<file path="src/rtl/card_shoe_if.sv">
// Handshake bundle between the game-control FSM (master) and the card shoe (slave).
// The master raises deal/shuffle requests; the shoe returns the dealt card and the shoe status.
interface card_shoe_if;
    logic       deal_req;
    logic       shuffle_req;
    logic       ready;
    logic       card_valid;
    logic [3:0] card;
    logic [8:0] cards_left;
    logic       shoe_empty;

    modport master (
        output deal_req,
        output shuffle_req,
        input  ready,
        input  card_valid,
        input  card,
        input  cards_left,
        input  shoe_empty
    );

    modport slave (
        input  deal_req,
        input  shuffle_req,
        output ready,
        output card_valid,
        output card,
        output cards_left,
        output shoe_empty
    );
endinterface

</file>
<file path="src/rtl/card_shoe.sv">
// Shoe of DECKS decks holding per-rank remaining counts; deals the rank picked by a free-running
// 1..13 counter sampled at request time, skipping forward past exhausted ranks.
module card_shoe #(
    parameter int DECKS = 1
) (
    input  logic        clock,
    input  logic        resetb,
    card_shoe_if.slave  bus
);

    localparam logic [5:0] PER_RANK = 6'(4 * DECKS);
    localparam logic [8:0] FULL     = 9'(52 * DECKS);

    typedef enum logic [1:0] {
        FILL   = 2'd0,
        IDLE   = 2'd1,
        SEARCH = 2'd2
    } state_t;

    state_t     state, state_nx;
    logic       armed;
    logic [3:0] rank_ctr;
    logic [3:0] idx, idx_nx;
    logic [3:0] ptr, ptr_nx;
    logic [5:0] counts [1:13];
    logic       cnt_we;
    logic [3:0] cnt_addr;
    logic [5:0] cnt_data;
    logic [8:0] cards_left, left_nx;
    logic [3:0] card, card_nx;
    logic       card_valid, valid_nx;

    function automatic logic [3:0] next_rank(input logic [3:0] r);
        return (r == 4'd13) ? 4'd1 : r + 4'd1;
    endfunction

    // Reset is released synchronously: the first edge after resetb rises only arms the FSM.
    always_ff @(posedge clock or negedge resetb) begin
        if (!resetb) armed <= 1'b0;
        else         armed <= 1'b1;
    end

    always_ff @(posedge clock or negedge resetb) begin
        if (!resetb) rank_ctr <= 4'd1;
        else         rank_ctr <= next_rank(rank_ctr);
    end

    always_ff @(posedge clock or negedge resetb) begin
        if (!resetb) begin
            state      <= FILL;
            idx        <= 4'd1;
            ptr        <= 4'd1;
            cards_left <= '0;
            card       <= '0;
            card_valid <= 1'b0;
        end else begin
            state      <= state_nx;
            idx        <= idx_nx;
            ptr        <= ptr_nx;
            cards_left <= left_nx;
            card       <= card_nx;
            card_valid <= valid_nx;
        end
    end

    always_ff @(posedge clock or negedge resetb) begin
        if (!resetb) begin
            for (int i = 1; i <= 13; i++) counts[i] <= '0;
        end else if (cnt_we) begin
            counts[cnt_addr] <= cnt_data;
        end
    end

    always_comb begin
        state_nx = state;
        idx_nx   = idx;
        ptr_nx   = ptr;
        cnt_we   = 1'b0;
        cnt_addr = idx;
        cnt_data = PER_RANK;
        left_nx  = cards_left;
        card_nx  = card;
        valid_nx = 1'b0;
        if (armed) begin
            unique case (state)
                FILL: begin
                    cnt_we   = 1'b1;
                    cnt_addr = idx;
                    cnt_data = PER_RANK;
                    if (idx == 4'd13) begin
                        left_nx  = FULL;
                        state_nx = IDLE;
                    end else begin
                        idx_nx = idx + 4'd1;
                    end
                end
                IDLE: begin
                    if (bus.shuffle_req) begin
                        state_nx = FILL;
                        idx_nx   = 4'd1;
                    end else if (bus.deal_req && cards_left != 9'd0) begin
                        ptr_nx   = rank_ctr;
                        state_nx = SEARCH;
                    end
                end
                SEARCH: begin
                    // An exhausted rank passes the request on to the next rank up.
                    if (counts[ptr] != 6'd0) begin
                        cnt_we   = 1'b1;
                        cnt_addr = ptr;
                        cnt_data = counts[ptr] - 6'd1;
                        left_nx  = (cards_left != 9'd0) ? cards_left - 9'd1 : 9'd0;
                        card_nx  = ptr;
                        valid_nx = 1'b1;
                        state_nx = IDLE;
                    end else begin
                        ptr_nx = next_rank(ptr);
                    end
                end
                default: begin
                    state_nx = FILL;
                    idx_nx   = 4'd1;
                end
            endcase
        end
    end

    assign bus.ready      = (state == IDLE);
    assign bus.shoe_empty = (state == IDLE) && (cards_left == 9'd0);
    assign bus.card       = card;
    assign bus.card_valid = card_valid;
    assign bus.cards_left = cards_left;

endmodule

</file>
<file path="src/flat_wrapper.sv">
// flat-port wrapper written by rule: the top's interface ports become plain ports
module card_shoe_flat 
#(
    parameter int DECKS = 1
)
  (clock, resetb, bus_deal_req, bus_shuffle_req, bus_ready, bus_card_valid, bus_card, bus_cards_left, bus_shoe_empty);
  card_shoe_if bus_i ();
  input  logic clock;
  input  logic resetb;
  input wire logic [$bits(bus_i.deal_req)-1:0] bus_deal_req;
  input wire logic [$bits(bus_i.shuffle_req)-1:0] bus_shuffle_req;
  output wire logic [$bits(bus_i.ready)-1:0] bus_ready;
  output wire logic [$bits(bus_i.card_valid)-1:0] bus_card_valid;
  output wire logic [$bits(bus_i.card)-1:0] bus_card;
  output wire logic [$bits(bus_i.cards_left)-1:0] bus_cards_left;
  output wire logic [$bits(bus_i.shoe_empty)-1:0] bus_shoe_empty;
  assign bus_i.deal_req = bus_deal_req;
  assign bus_i.shuffle_req = bus_shuffle_req;
  assign bus_ready = bus_i.ready;
  assign bus_card_valid = bus_i.card_valid;
  assign bus_card = bus_i.card;
  assign bus_cards_left = bus_i.cards_left;
  assign bus_shoe_empty = bus_i.shoe_empty;
  card_shoe #(.DECKS(DECKS)) u_core (.clock(clock), .resetb(resetb), .bus(bus_i));
endmodule
</file>
<file path="config.mk">
export PLATFORM = ihp-sg13g2
export DESIGN_NAME = card_shoe_flat
export DESIGN_NICKNAME = d
export VERILOG_FILES = /design/src/rtl/card_shoe_if.sv /design/src/rtl/card_shoe.sv /design/src/flat_wrapper.sv
export SDC_FILE = /design/constraint.sdc
export NUM_CORES = 1
export LEC_CHECK = 0
export ABC_AREA = 1
export ABC_CLOCK_PERIOD_IN_PS = 2300
export BUFFER_PORTS_ARGS = -buffer_cell sg13g2_buf_2
export CAP_MARGIN = 20
export CORE_UTILIZATION = 40
export DETAILED_ROUTE_END_ITERATION = 6
export PLACE_DENSITY = 0.54
export SYNTH_ARGS = -nofsm -noshare
export SYNTH_HDL_FRONTEND = slang
export SYNTH_SLANG_ARGS = --single-unit
</file>
<file path="constraint.sdc">
create_clock -name clock -period 2.3 [get_ports clock]
set_input_delay 0.46 -clock clock [delete_from_list [all_inputs] [get_ports clock]]
set_output_delay 0.46 -clock clock [all_outputs]
set_load 0.01 [all_outputs]
</file>
==> results of run 1 <==
## sequential cells by signal, summed over array words and instances (netlist names)
register / count
u_core.bus.card: 4
u_core.state: 2
u_core.bus.cards_left: 9
u_core.rank_ctr: 4
u_core.bus.card_valid: 1
u_core.idx: 4
u_core.ptr: 4
u_core.counts: 78
u_core.armed: 1
## placed cells by master, fill, tap and decap left out, drive strengths merged
| master | n |
|---|---|
| a21oi | 38 |
| nand2 | 247 |
| nor4 | 1 |
| nand3 | 102 |
| dfrbpq | 107 |
| xnor2 | 2 |
| or2 | 1 |
| nand2b | 11 |
| tiehi | 1 |
| o21ai | 36 |
| nor2 | 54 |
| nand3b | 2 |
| xor2 | 2 |
| a21o | 2 |
| a22oi | 8 |
| nor2b | 19 |
| buf | 149 |
| nand4 | 3 |
| nor3 | 9 |
| inv | 50 |
| and2 | 2 |
## synthesized netlist by cell type, types with 2 or more instances
| cell | count | area share (%) |
|---|---|---|
| sg13g2_nand4_1 | 3 | 0.31 |
| sg13g2_nor2_1 | 48 | 3.3 |
| sg13g2_nand2_2 | 21 | 2.1 |
| sg13g2_a21o_1 | 2 | 0.24 |
| sg13g2_o21ai_1 | 36 | 3.1 |
| sg13g2_nand3_1 | 102 | 8.7 |
| sg13g2_xnor2_1 | 2 | 0.27 |
| sg13g2_buf_2 | 7 | 0.60 |
| sg13g2_nor3_1 | 8 | 0.68 |
| sg13g2_inv_8 | 2 | 0.34 |
| sg13g2_buf_1 | 11 | 0.75 |
| sg13g2_a21oi_1 | 38 | 3.2 |
| sg13g2_inv_2 | 3 | 0.20 |
| sg13g2_nand2_1 | 226 | 15 |
| sg13g2_and2_1 | 2 | 0.17 |
| sg13g2_buf_8 | 12 | 2.7 |
| sg13g2_nor2_2 | 6 | 0.61 |
| sg13g2_nand3b_1 | 2 | 0.24 |
| sg13g2_a22oi_1 | 8 | 0.81 |
| sg13g2_nor2b_2 | 2 | 0.24 |
| sg13g2_nor2b_1 | 17 | 1.4 |
| sg13g2_xor2_1 | 2 | 0.27 |
| sg13g2_buf_4 | 10 | 1.4 |
| sg13g2_inv_4 | 2 | 0.20 |
| sg13g2_nand2b_1 | 11 | 0.94 |
| sg13g2_inv_1 | 38 | 1.9 |
| sg13g2_dfrbpq_1 | 107 | 49 |
## where the power goes
group | total (mW) | switching (mW) | internal (mW)
Clock | 1.60 | 0.544 | 1.05
Sequential | 3.46 | 0.237 | 3.22
Combinational | 2.53 | 1.54 | 0.988
## kinds of logic after synthesis
| kind of cell | share of synthesized area, % |
|---|---|
| AND/OR/NAND/NOR | 34.43 |
| flip-flops | 49.14 |
| buffers and inverters | 8.471 |
| AO/OA/AOI/OAI | 7.346 |
| XOR/XNOR | 0.5443 |
| other | 0.06804 |
## metrics by stage
stage | hold WS [ns] | setup slack (ns) | util, % | area [µm²] | power, mW
6_report | 0.2860 | 0.1196 | 47.19 | 12190 | 7.583
3_3_place_gp | 0.2774 | -0.05975 | 43.14 | 11140 | 5.821
4_1_cts | 0.2896 | 0.005535 | 46.28 | 11960 | 7.464
3_5_place_dp | 0.2805 | -0.08353 | 43.14 | 11140 | 5.842
2_1_floorplan | 0.2634 | 0.4961 | - | 10670 | 5.132
5_1_grt | 0.2968 | -0.008583 | 47.19 | 12190 | 8.004
## path summary, 6_finish.rpt
check / start / to / slack (ns) / depth (start not counted)
worst max-delay path: u_core.ptr[0] / u_core.counts[43] / 0.12 / 18
worst min-delay path: u_core.counts[34] / u_core.counts[34] / 0.29 / 2
worst max register to register: u_core.ptr[0] / u_core.counts[43] / 0.12 / 18
worst min register to register: u_core.counts[34] / u_core.counts[34] / 0.29 / 2
max in group asynchronous: resetb / u_core.counts[19] / 1.32 / 3
min in group asynchronous: resetb / u_core.counts[15] / 0.45 / 1
## final cells by class
class | instances | area, µm² | share of cell area (%)
Clock buffer | 17 | 749.3 | 6.147
Multi-Input combinational cell | 539 | 4580 | 37.56
Tie cell | 1 | 7.258 | 0.05953
Inverter | 45 | 286.7 | 2.352
Sequential cell | 107 | 5245 | 43.03
Timing Repair Buffer | 132 | 1295 | 10.63
Clock inverter | 5 | 27.22 | 0.2232
## worst max-delay path, stage by stage (launching register included)
cell and delay, ns:
sg13g2_dfrbpq_2 0.23, sg13g2_inv_4 0.05, sg13g2_buf_1 0.15, sg13g2_buf_1 0.12, sg13g2_a21oi_1 0.06, sg13g2_o21ai_1 0.09
sg13g2_nand4_1 0.22, sg13g2_o21ai_1 0.12, sg13g2_nand3_1 0.15, sg13g2_buf_2 0.13, sg13g2_nand3_1 0.07, sg13g2_nand3_1 0.15
sg13g2_nor2b_2 0.09, sg13g2_buf_8 0.10, sg13g2_buf_1 0.09, sg13g2_nand2_2 0.10, sg13g2_buf_1 0.09, sg13g2_nand2_1 0.03
sg13g2_nand2_1 0.04
## repair_timing
action,in CTS,in global routing
setup buffers,2,13
setup endpoints to repair,59,79
gates resized for setup,2,28
pin swaps,0,8
## layer usage
layer	vias up	global-route usage, %	share of wire, %
Metal4	0	0.1692	2.5
Metal3	93	12.99	47
Metal1	2682	-	-
Metal5	-	0	0
Metal2	2300	18.23	51
==> flow_summary.yaml, run 1 <==
critical_path:
  category_of_the_critical_setup_timing_path: "register to register"
  endpoint_kind: "register"
  crit_path_max_fanout: 8
  worstPathArrival_ns: 2.39
  worstSetupStartpointType: "register"
  cp_data_required_time_ns: 2.51
layout:
  num_antenna_cells: 0
  area_delta_synth_final_pct: 14.29
  num-nets-final: 847
  final_instance_count_without_filler_cells: 846
  drive_above_1_share_pct: 14.89
  fillCellCount: 1577
die:
  floorplan.die_area_mm2: 0.03932
  floorplan.rows: 42
  height_of_the_die_um: 198.3
  initial_utilization_pct: 41.29
  io-pin-count: 20
  die_x_um: 198.3
  coreArea_mm2: 0.02583
  taps: 0
clock_network:
  clk-insertion-delay-late_ns: 0.32
  tritoncts.num_buffers: 17
  cts-root-buf: "sg13g2_buf_8"
  post_cts_hold_buffer_count: 0
  clock_sink_count: 107
  cts_max_path_buffers: 2
  clkSlewWorstSetupHoldPaths_ns: 0.03
  tritoncts: "built"
  ctsHtreeMaxLevel: 4
power_and_ir_drop:
  leakagePower_nw: 915.0
  worst_ir_drop_on_vdd_mv: 15.54
  power.density_cell_area_mw_per_mm2: 622.0
detailed_routing:
  routed_wirelength_um: 22060
  wl_metal2_um: 11140
  detail_route.first_pass.iterations: 4
  routed-wl-metal4_um: 546
  final_antenna_net_count: 0
  drt_first_iter_violations: 324
  detail_route.drc_violations: 0
  per_cell_routed_wire_length_um: 26.07
  route.detailed.vias_per_inst: 5.999
  vias: 5075
  routed-wl-metal3_um: 10370
timing:
  number_of_max_fanout_violations_in_the_final_report: 1
  final.setup_skew_ns: 0.03062
  worst_slew_margin_rel_pct: 87.36
  max_freq_mhz: 458.6
  timing.setup.tns_ns: 0
  hold_viol: 0
  report.final.slew_viol_count: 0
  fin_crit_sh_pct: 94.80
  tightestPinTransition_ns: 0.3170
  layout_min_cycle_time_ns: 2.180
  finalSetupViolCount: 0
synthesis:
  postSynthCellCount: 733
  synth.ff_latch_count: 107
  ys_seq_area_share_pct: 49.14
  synth_cell_type_count: 32
  syn_nets: 737
  synth_ff_type: "sg13g2_dfrbpq_1"
  synth_area_per_cell_um2: 14.55
  yosysWarnings: 1
  synthesized_area_mm2: 0.01067
grt:
  maximum_number_of_pins_on_one_net_before_global_route_repair: 17
  grtUsageTotal_pct: 7.717
  grt_overflow_total: 0
  grt_pass1_vias: 5172
  grt_antenna_before_repair: 0
  grt_first_pass_wirelength_um: 34380
placement:
  placedCellCount: 809
  dpl.hpwl_um: 17060
  routabilityCongestion: 0.4952
  io_buffers: 19
job:
  max-cap-violations: 0
outcome:
  outcome: "complete, but fails checks"
  failed_checks: "fanout limit"
min_path:
  hold_path.class: "register to register"
Power figures use the tool's default switching activity.
==> run 2: changes to the inputs <==
==> constraint.sdc (replaced) <==
create_clock -name clock -period 2.3 [get_ports clock]
set_input_delay 0.23 -clock clock [delete_from_list [all_inputs] [get_ports clock]]
set_output_delay 0.23 -clock clock [all_outputs]
set_load 0.01 [all_outputs]
==> run 2 against run 1 <==
The run still ends with fanout limit unresolved; combinational power down 4%; sequential share of layout area grew 0.53 points; final cell count is 0.95% lower; largest cell class unchanged; flip-flop and latch count did not move; clock skew decreased by 0.017 ns; first-iteration DRC count up 1.2%; routed wire length fell by 0.61%; clock power barely moved; fmax about the same; non-clock buffer count fell by 8; global-route usage barely moved.
==> flow_summary.yaml, run 2 (same netlist as run 1, synthesis figures left out) <==
critical_path:
  critical_path_depth: 17
  worstPathArrival_ns: 2.37
  cp_data_required_time_ns: 2.49
  dominant_cell_type_by_count_on_the_critical_path: "sg13g2_nand2_1"
  critical-path-slowest-cell: "sg13g2_dfrbpq_2"
  critPathBufInv: 4
  category_of_the_critical_setup_timing_path: "register to register"
  reg2reg_depth: 17
  chain_of_cells_forming_the_critical_path: "buf_4, nor2_2, buf_1, nand2_1, nand3_1, nand2_1, nand4_1, o21ai_1, nand3_1, buf_1, nand2_2, nand2_1, nand2_1, and2_2, buf_1, nand3_1, nand2_1"
  slowest_delay_ns: 0.26
  crit_path_max_fanout: 8
  endpoint_kind: "register"
  cell_family_with_the_largest_share_of_critical_path_delay: "simple AND/OR/NAND/NOR gates"
  worstSetupStartpointType: "register"
power_and_ir_drop:
  leakagePower_nw: 920.9
  pwr-share-clk_pct: 21.2
  power.internal_mw: 5.203
  power.density_cell_area_mw_per_mm2: 622.8
  pwr-share-comb_pct: 32.6
  worst_ir_drop_on_vdd_mv: 61.72
  p_seq_share_pct: 46.3
  power.switching_fraction_pct: 30.63
  p_sw_mw: 2.298
die:
  height_of_the_die_um: 198.3
  coreArea_mm2: 0.02583
  taps: 0
  die_x_um: 198.3
  floorplan.rows: 42
  io-pin-count: 20
  initial_utilization_pct: 41.29
  floorplan.die_area_mm2: 0.03932
clock_network:
  tritoncts: "built"
  cts_max_path_buffers: 2
  clkSlewWorstSetupHoldPaths_ns: 0.03
  ctsHtreeMaxLevel: 4
  clk-insertion-delay-late_ns: 0.31
  tritoncts.num_buffers: 17
  cts-root-buf: "sg13g2_buf_8"
  clock_sink_count: 107
detailed_routing:
  routed_wirelength_um: 21930
  per_cell_routed_wire_length_um: 26.16
  detail_route.drc_violations: 0
  final_antenna_net_count: 0
  routed-wl-metal4_um: 501
  vias: 5073
  routed-wl-metal3_um: 10180
  wl_metal2_um: 11240
  detail_route.first_pass.iterations: 4
  drt_first_iter_violations: 328
  route.detailed.vias_per_inst: 6.054
grt:
  grt_antenna_before_repair: 0
  grt_overflow_total: 0
  grt_pass1_vias: 5212
  grt_first_pass_wirelength_um: 34500
  maximum_number_of_pins_on_one_net_before_global_route_repair: 17
  grtUsageTotal_pct: 7.736
timing:
  final.setup_skew_ns: 0.01358
  report.final.slew_viol_count: 0
  number_of_max_fanout_violations_in_the_final_report: 1
  fin_hold_ws_ns: 0.1853
  fin_crit_sh_pct: 94.74
  hold_viol: 0
  layout_min_cycle_time_ns: 2.179
  worst_slew_margin_rel_pct: 87.59
  timing.setup.tns_ns: 0
  max_freq_mhz: 458.9
  worst_slack_ns: 0.1210
  finalSetupViolCount: 0
  tightestPinTransition_ns: 0.3112
outcome:
  outcome: "complete, but fails checks"
  failed_checks: "fanout limit"
layout:
  postLayoutCoreUtil_pct: 46.63
  max_flop_register: "u_core.counts"
  num-nets-final: 839
  area_delta_synth_final_pct: 12.93
  largest_reg_flops: 78
  largestRegisters: "u_core.counts (78), u_core.bus.cards_left (9)"
  final_design_area_no_fill_mm2: 0.01205
  most-common-layout-cells: "sg13g2_nand2_1 (225), sg13g2_dfrbpq_1 (104), sg13g2_nand3_1 (102)"
  drive_above_1_share_pct: 13.84
  layout.cells.most_common: "sg13g2_nand2_1"
  num_antenna_cells: 0
placement:
  dp_slack_ns: -0.2384
  routabilityCongestion: 0.4836
  dpl.hpwl_um: 16910
  io_buffers: 19
  placedInstanceArea_mm2: 0.01111
job:
  max-cap-violations: 0
min_path:
  hold_path.class: "primary input to asynchronous set/reset pin"
[run 2: changes by cell type in the layout (fill, tap and decap cells not counted), sizes merged]
cell  before  now
buf      149  141
[run 2: worst paths after layout]
| kind | to | slack, ns | startpoint |
|---|---|---|---|
| min in group clock | u_core.state[1] | 0.20 | bus_shuffle_req |
| min reg2reg | u_core.counts[16] | 0.29 | u_core.counts[16] |
| max | u_core.counts[8] | 0.12 | u_core.ptr[1] |
| max in group asynchronous | u_core.ptr[1] | 1.42 | resetb |
| min | u_core.counts[30] | 0.19 | resetb |
| max reg2reg | u_core.counts[8] | 0.12 | u_core.ptr[1] |
[run 2: worst register-to-register path, delay by kind of cell, from the launching register on]
kind,cells,stage delay (ns)
DFF,1,0.26
buffers and inverters,4,0.49
AOI/OAI and AO/OA,1,0.11
and+or+nand+nor,12,1.23
[run 2: metal layers]
metal	track usage, %	part of all wire, %
Metal2	18.49	51
Metal3	12.98	46
Metal4	0.01128	2.3
Metal5	0	0.014
[run 2: metrics by stage]
step	std cells	power, mW
after floorplan	733	5.132
after global placement	810	5.778
after detailed placement	810	5.803
after CTS	834	7.441
after global routing	838	7.926
final	838	7.502
[run 2: what timing repair did]
item / 4_1_cts / 5_1_grt
cloned: 0 / 0
pin swaps: 0 / 3
hold buffers: 0 / 0
setup buffers: 2 / 4
setup endpoints to repair: 78 / 79
gates resized for setup: 6 / 19
[run 2: power by group through the flow]
stage	clock (mW)	sequential [mW]	combinational, mW
4_1_cts	1.63	3.47	2.34
3_5_place_dp	0	3.49	2.31
5_1_grt	1.69	3.51	2.72
6_report	1.59	3.47	2.44
3_3_place_gp	0	3.49	2.29
2_1_floorplan	0	3.39	1.74
[run 2: layout make-up]
type / count / area (µm²)
fillers: 1575 / 13790
flip-flops and latches: 107 / 5247
multi-input cells: 539 / 4547
repair buffers: 124 / 1181
clock buffers: 17 / 749.3
inverters: 45 / 286.7
clock inverters: 5 / 27.22
tie cells: 1 / 7.258
==> run 3: changes to the inputs <==
- CTS_BUF_LIST: not set -> sg13g2_buf_8
==> run 3 against run 2 <==
The flow still finishes with violations (fanout limit); first-iteration DRC count rose by 4.6%; routed wire length grew 0.72%; die area stayed put; critical path depth rose by 3; global-route usage barely moved; design area shrank 2.5%; largest cell class unchanged.
==> flow_summary.yaml, run 3 (same netlist as run 1, synthesis figures left out) <==
outcome:
  outcome: "complete, but fails checks"
  failed_checks: "fanout limit"
detailed_routing:
  final_antenna_net_count: 0
  routed_wirelength_um: 22080
  per_cell_routed_wire_length_um: 26.19
  route.detailed.vias_per_inst: 6.100
  vias: 5142
  drt_first_iter_violations: 343
  detail_route.drc_violations: 0
  detail_route.first_pass.iterations: 4
grt:
  grt_overflow_total: 0
  grt_first_pass_wirelength_um: 34550
  grt_antenna_before_repair: 0
  maximum_number_of_pins_on_one_net_before_global_route_repair: 17
  grtUsageTotal_pct: 7.749
  grt_pass1_vias: 5217
critical_path:
  worstPathArrival_ns: 2.29
  cell_family_with_the_largest_share_of_critical_path_delay: "simple AND/OR/NAND/NOR gates"
  dominant_cell_type_by_count_on_the_critical_path: "sg13g2_nand2_1"
  crit_path_max_fanout: 8
  critPathBufInv: 5
  endpoint_kind: "register"
  category_of_the_critical_setup_timing_path: "register to register"
  cp_data_required_time_ns: 2.42
  worstSetupStartpointType: "register"
  critical-path-slowest-cell: "sg13g2_dfrbpq_2"
  slowest_delay_ns: 0.25
  chain_of_cells_forming_the_critical_path: "inv_8, nor2_2, buf_2, nand2_1, nand3_1, nand2_1, nand2_1, nand2_2, nand2_2, nor3_2, nand3_1, buf_1, nand2_2, nand2_1, nand2_1, a21oi_2, buf_4, buf_1, nand3_1, nand2_1"
  ff2ff_setup_slack_ns: 0.14
clock_network:
  tritoncts: "built"
  post_cts_hold_buffer_count: 0
  clk-insertion-delay-late_ns: 0.24
  tritoncts.num_buffers: 17
  ctsHtreeMaxLevel: 4
  clock_sink_count: 107
  cts_max_path_buffers: 2
  cts-root-buf: "sg13g2_buf_8"
  clkSlewWorstSetupHoldPaths_ns: 0.04
layout:
  num_antenna_cells: 0
  num-nets-final: 844
  fillCellCount: 1601
  drive_above_1_share_pct: 14.23
  layout.cells.most_common: "sg13g2_nand2_1"
  largest_reg_flops: 78
  largestRegisters: "u_core.counts (78), u_core.bus.cards_left (9)"
  final_design_area_no_fill_mm2: 0.01174
  most-common-layout-cells: "sg13g2_nand2_1 (225), sg13g2_dfrbpq_1 (104), sg13g2_nand3_1 (102)"
  max_flop_register: "u_core.counts"
  area_delta_synth_final_pct: 10.05
power_and_ir_drop:
  worst_ir_drop_on_vdd_mv: 46.84
  power.density_cell_area_mw_per_mm2: 589.7
  total_power_mw: 6.923
  leakagePower_nw: 928.6
timing:
  fin_hold_ws_ns: 0.2383
  fin_crit_sh_pct: 94.10
  worst_slew_margin_rel_pct: 87.42
  hold_viol: 0
  worst_slack_ns: 0.1357
  finalSetupViolCount: 0
  timing.setup.tns_ns: 0
  layout_min_cycle_time_ns: 2.164
  max_freq_mhz: 462.0
  tightestPinTransition_ns: 0.3154
  final.setup_skew_ns: 0.005777
  report.final.slew_viol_count: 0
  number_of_max_fanout_violations_in_the_final_report: 1
min_path:
  hold_path.class: "primary input to asynchronous set/reset pin"
job:
  max-cap-violations: 0
die:
  height_of_the_die_um: 198.3
  floorplan.die_area_mm2: 0.03932
  io-pin-count: 20
  floorplan.rows: 42
  coreArea_mm2: 0.02583
  die_x_um: 198.3
  taps: 0
  initial_utilization_pct: 41.29
placement:
  io_buffers: 19
  dpl.hpwl_um: 16910
  dp_slack_ns: -0.2384
  placedInstanceArea_mm2: 0.01111
  routabilityCongestion: 0.4836
-- run 3: changes by cell type in the layout (fill, tap and decap cells not counted), sizes merged --
cell / before / now
buf: 141 / 146
-- run 3: worst paths after layout --
kind,startpoint,end,depth (start not counted)
worst max-delay path,u_core.ptr[1],u_core.counts[48],20
worst min-delay path,resetb,u_core.counts[30],1
worst max register to register,u_core.ptr[1],u_core.counts[48],20
worst min register to register,u_core.counts[16],u_core.counts[16],2
max in group asynchronous,resetb,u_core.idx[3],4
min in group clock,bus_shuffle_req,u_core.state[1],4
-- run 3: routing by layer --
metal	part of all wire, %	vias up	wire, µm	GRT usage, %
Metal1	-	2675	-	-
Metal2	51	2356	11170	18.64
Metal3	46	111	10260	12.91
Metal4	2.9	0	643	0.01128
Metal5	0	-	0	0
-- run 3: worst register-to-register path, stage by stage (launching register included) --
cell             delay, ns
sg13g2_dfrbpq_2       0.25
sg13g2_inv_8          0.06
sg13g2_nor2_2         0.11
sg13g2_buf_2          0.14
sg13g2_nand2_1        0.07
sg13g2_nand3_1        0.06
sg13g2_nand2_1        0.06
sg13g2_nand2_1        0.06
sg13g2_nand2_2        0.07
sg13g2_nand2_2        0.06
sg13g2_nor3_2         0.05
sg13g2_nand3_1        0.05
sg13g2_buf_1          0.09
sg13g2_nand2_2        0.11
sg13g2_nand2_1        0.11
sg13g2_nand2_1        0.13
sg13g2_a21oi_2        0.14
sg13g2_buf_4          0.16
sg13g2_buf_1          0.13
sg13g2_nand3_1        0.10
sg13g2_nand2_1        0.05
-- run 3: metrics by stage --
stage          utilization [%]  instances
5_1_grt                  45.44        843
3_5_place_dp             42.99        810
3_3_place_gp             42.99        810
2_1_floorplan                -        733
6_report                 45.44        843
4_1_cts                  44.77        834
-- run 3: power breakdown --
group	switching (mW)	internal [mW]
registers	0.243	3.22
logic	1.52	0.934
clock network	0.458	0.546
-- run 3: timing repair --
| action | CTS | global route |
|---|---|---|
| endpoints found under the setup margin | 78 | 78 |
| pin swaps | 0 | 4 |
| resized for setup | 6 | 21 |
| setup buffers | 2 | 9 |
-- run 3: cell type report --
cell class | count | area (µm²) | share of cell area, %
inverter | 45 | 286.7 | 2.442
timing repair buffer | 129 | 1208 | 10.29
tie | 1 | 7.258 | 0.06182
sequential | 107 | 5247 | 44.70
clock inverter | 5 | 27.22 | 0.2318
multi-input combinational | 539 | 4561 | 38.86
clock buffer | 17 | 401.0 | 3.416
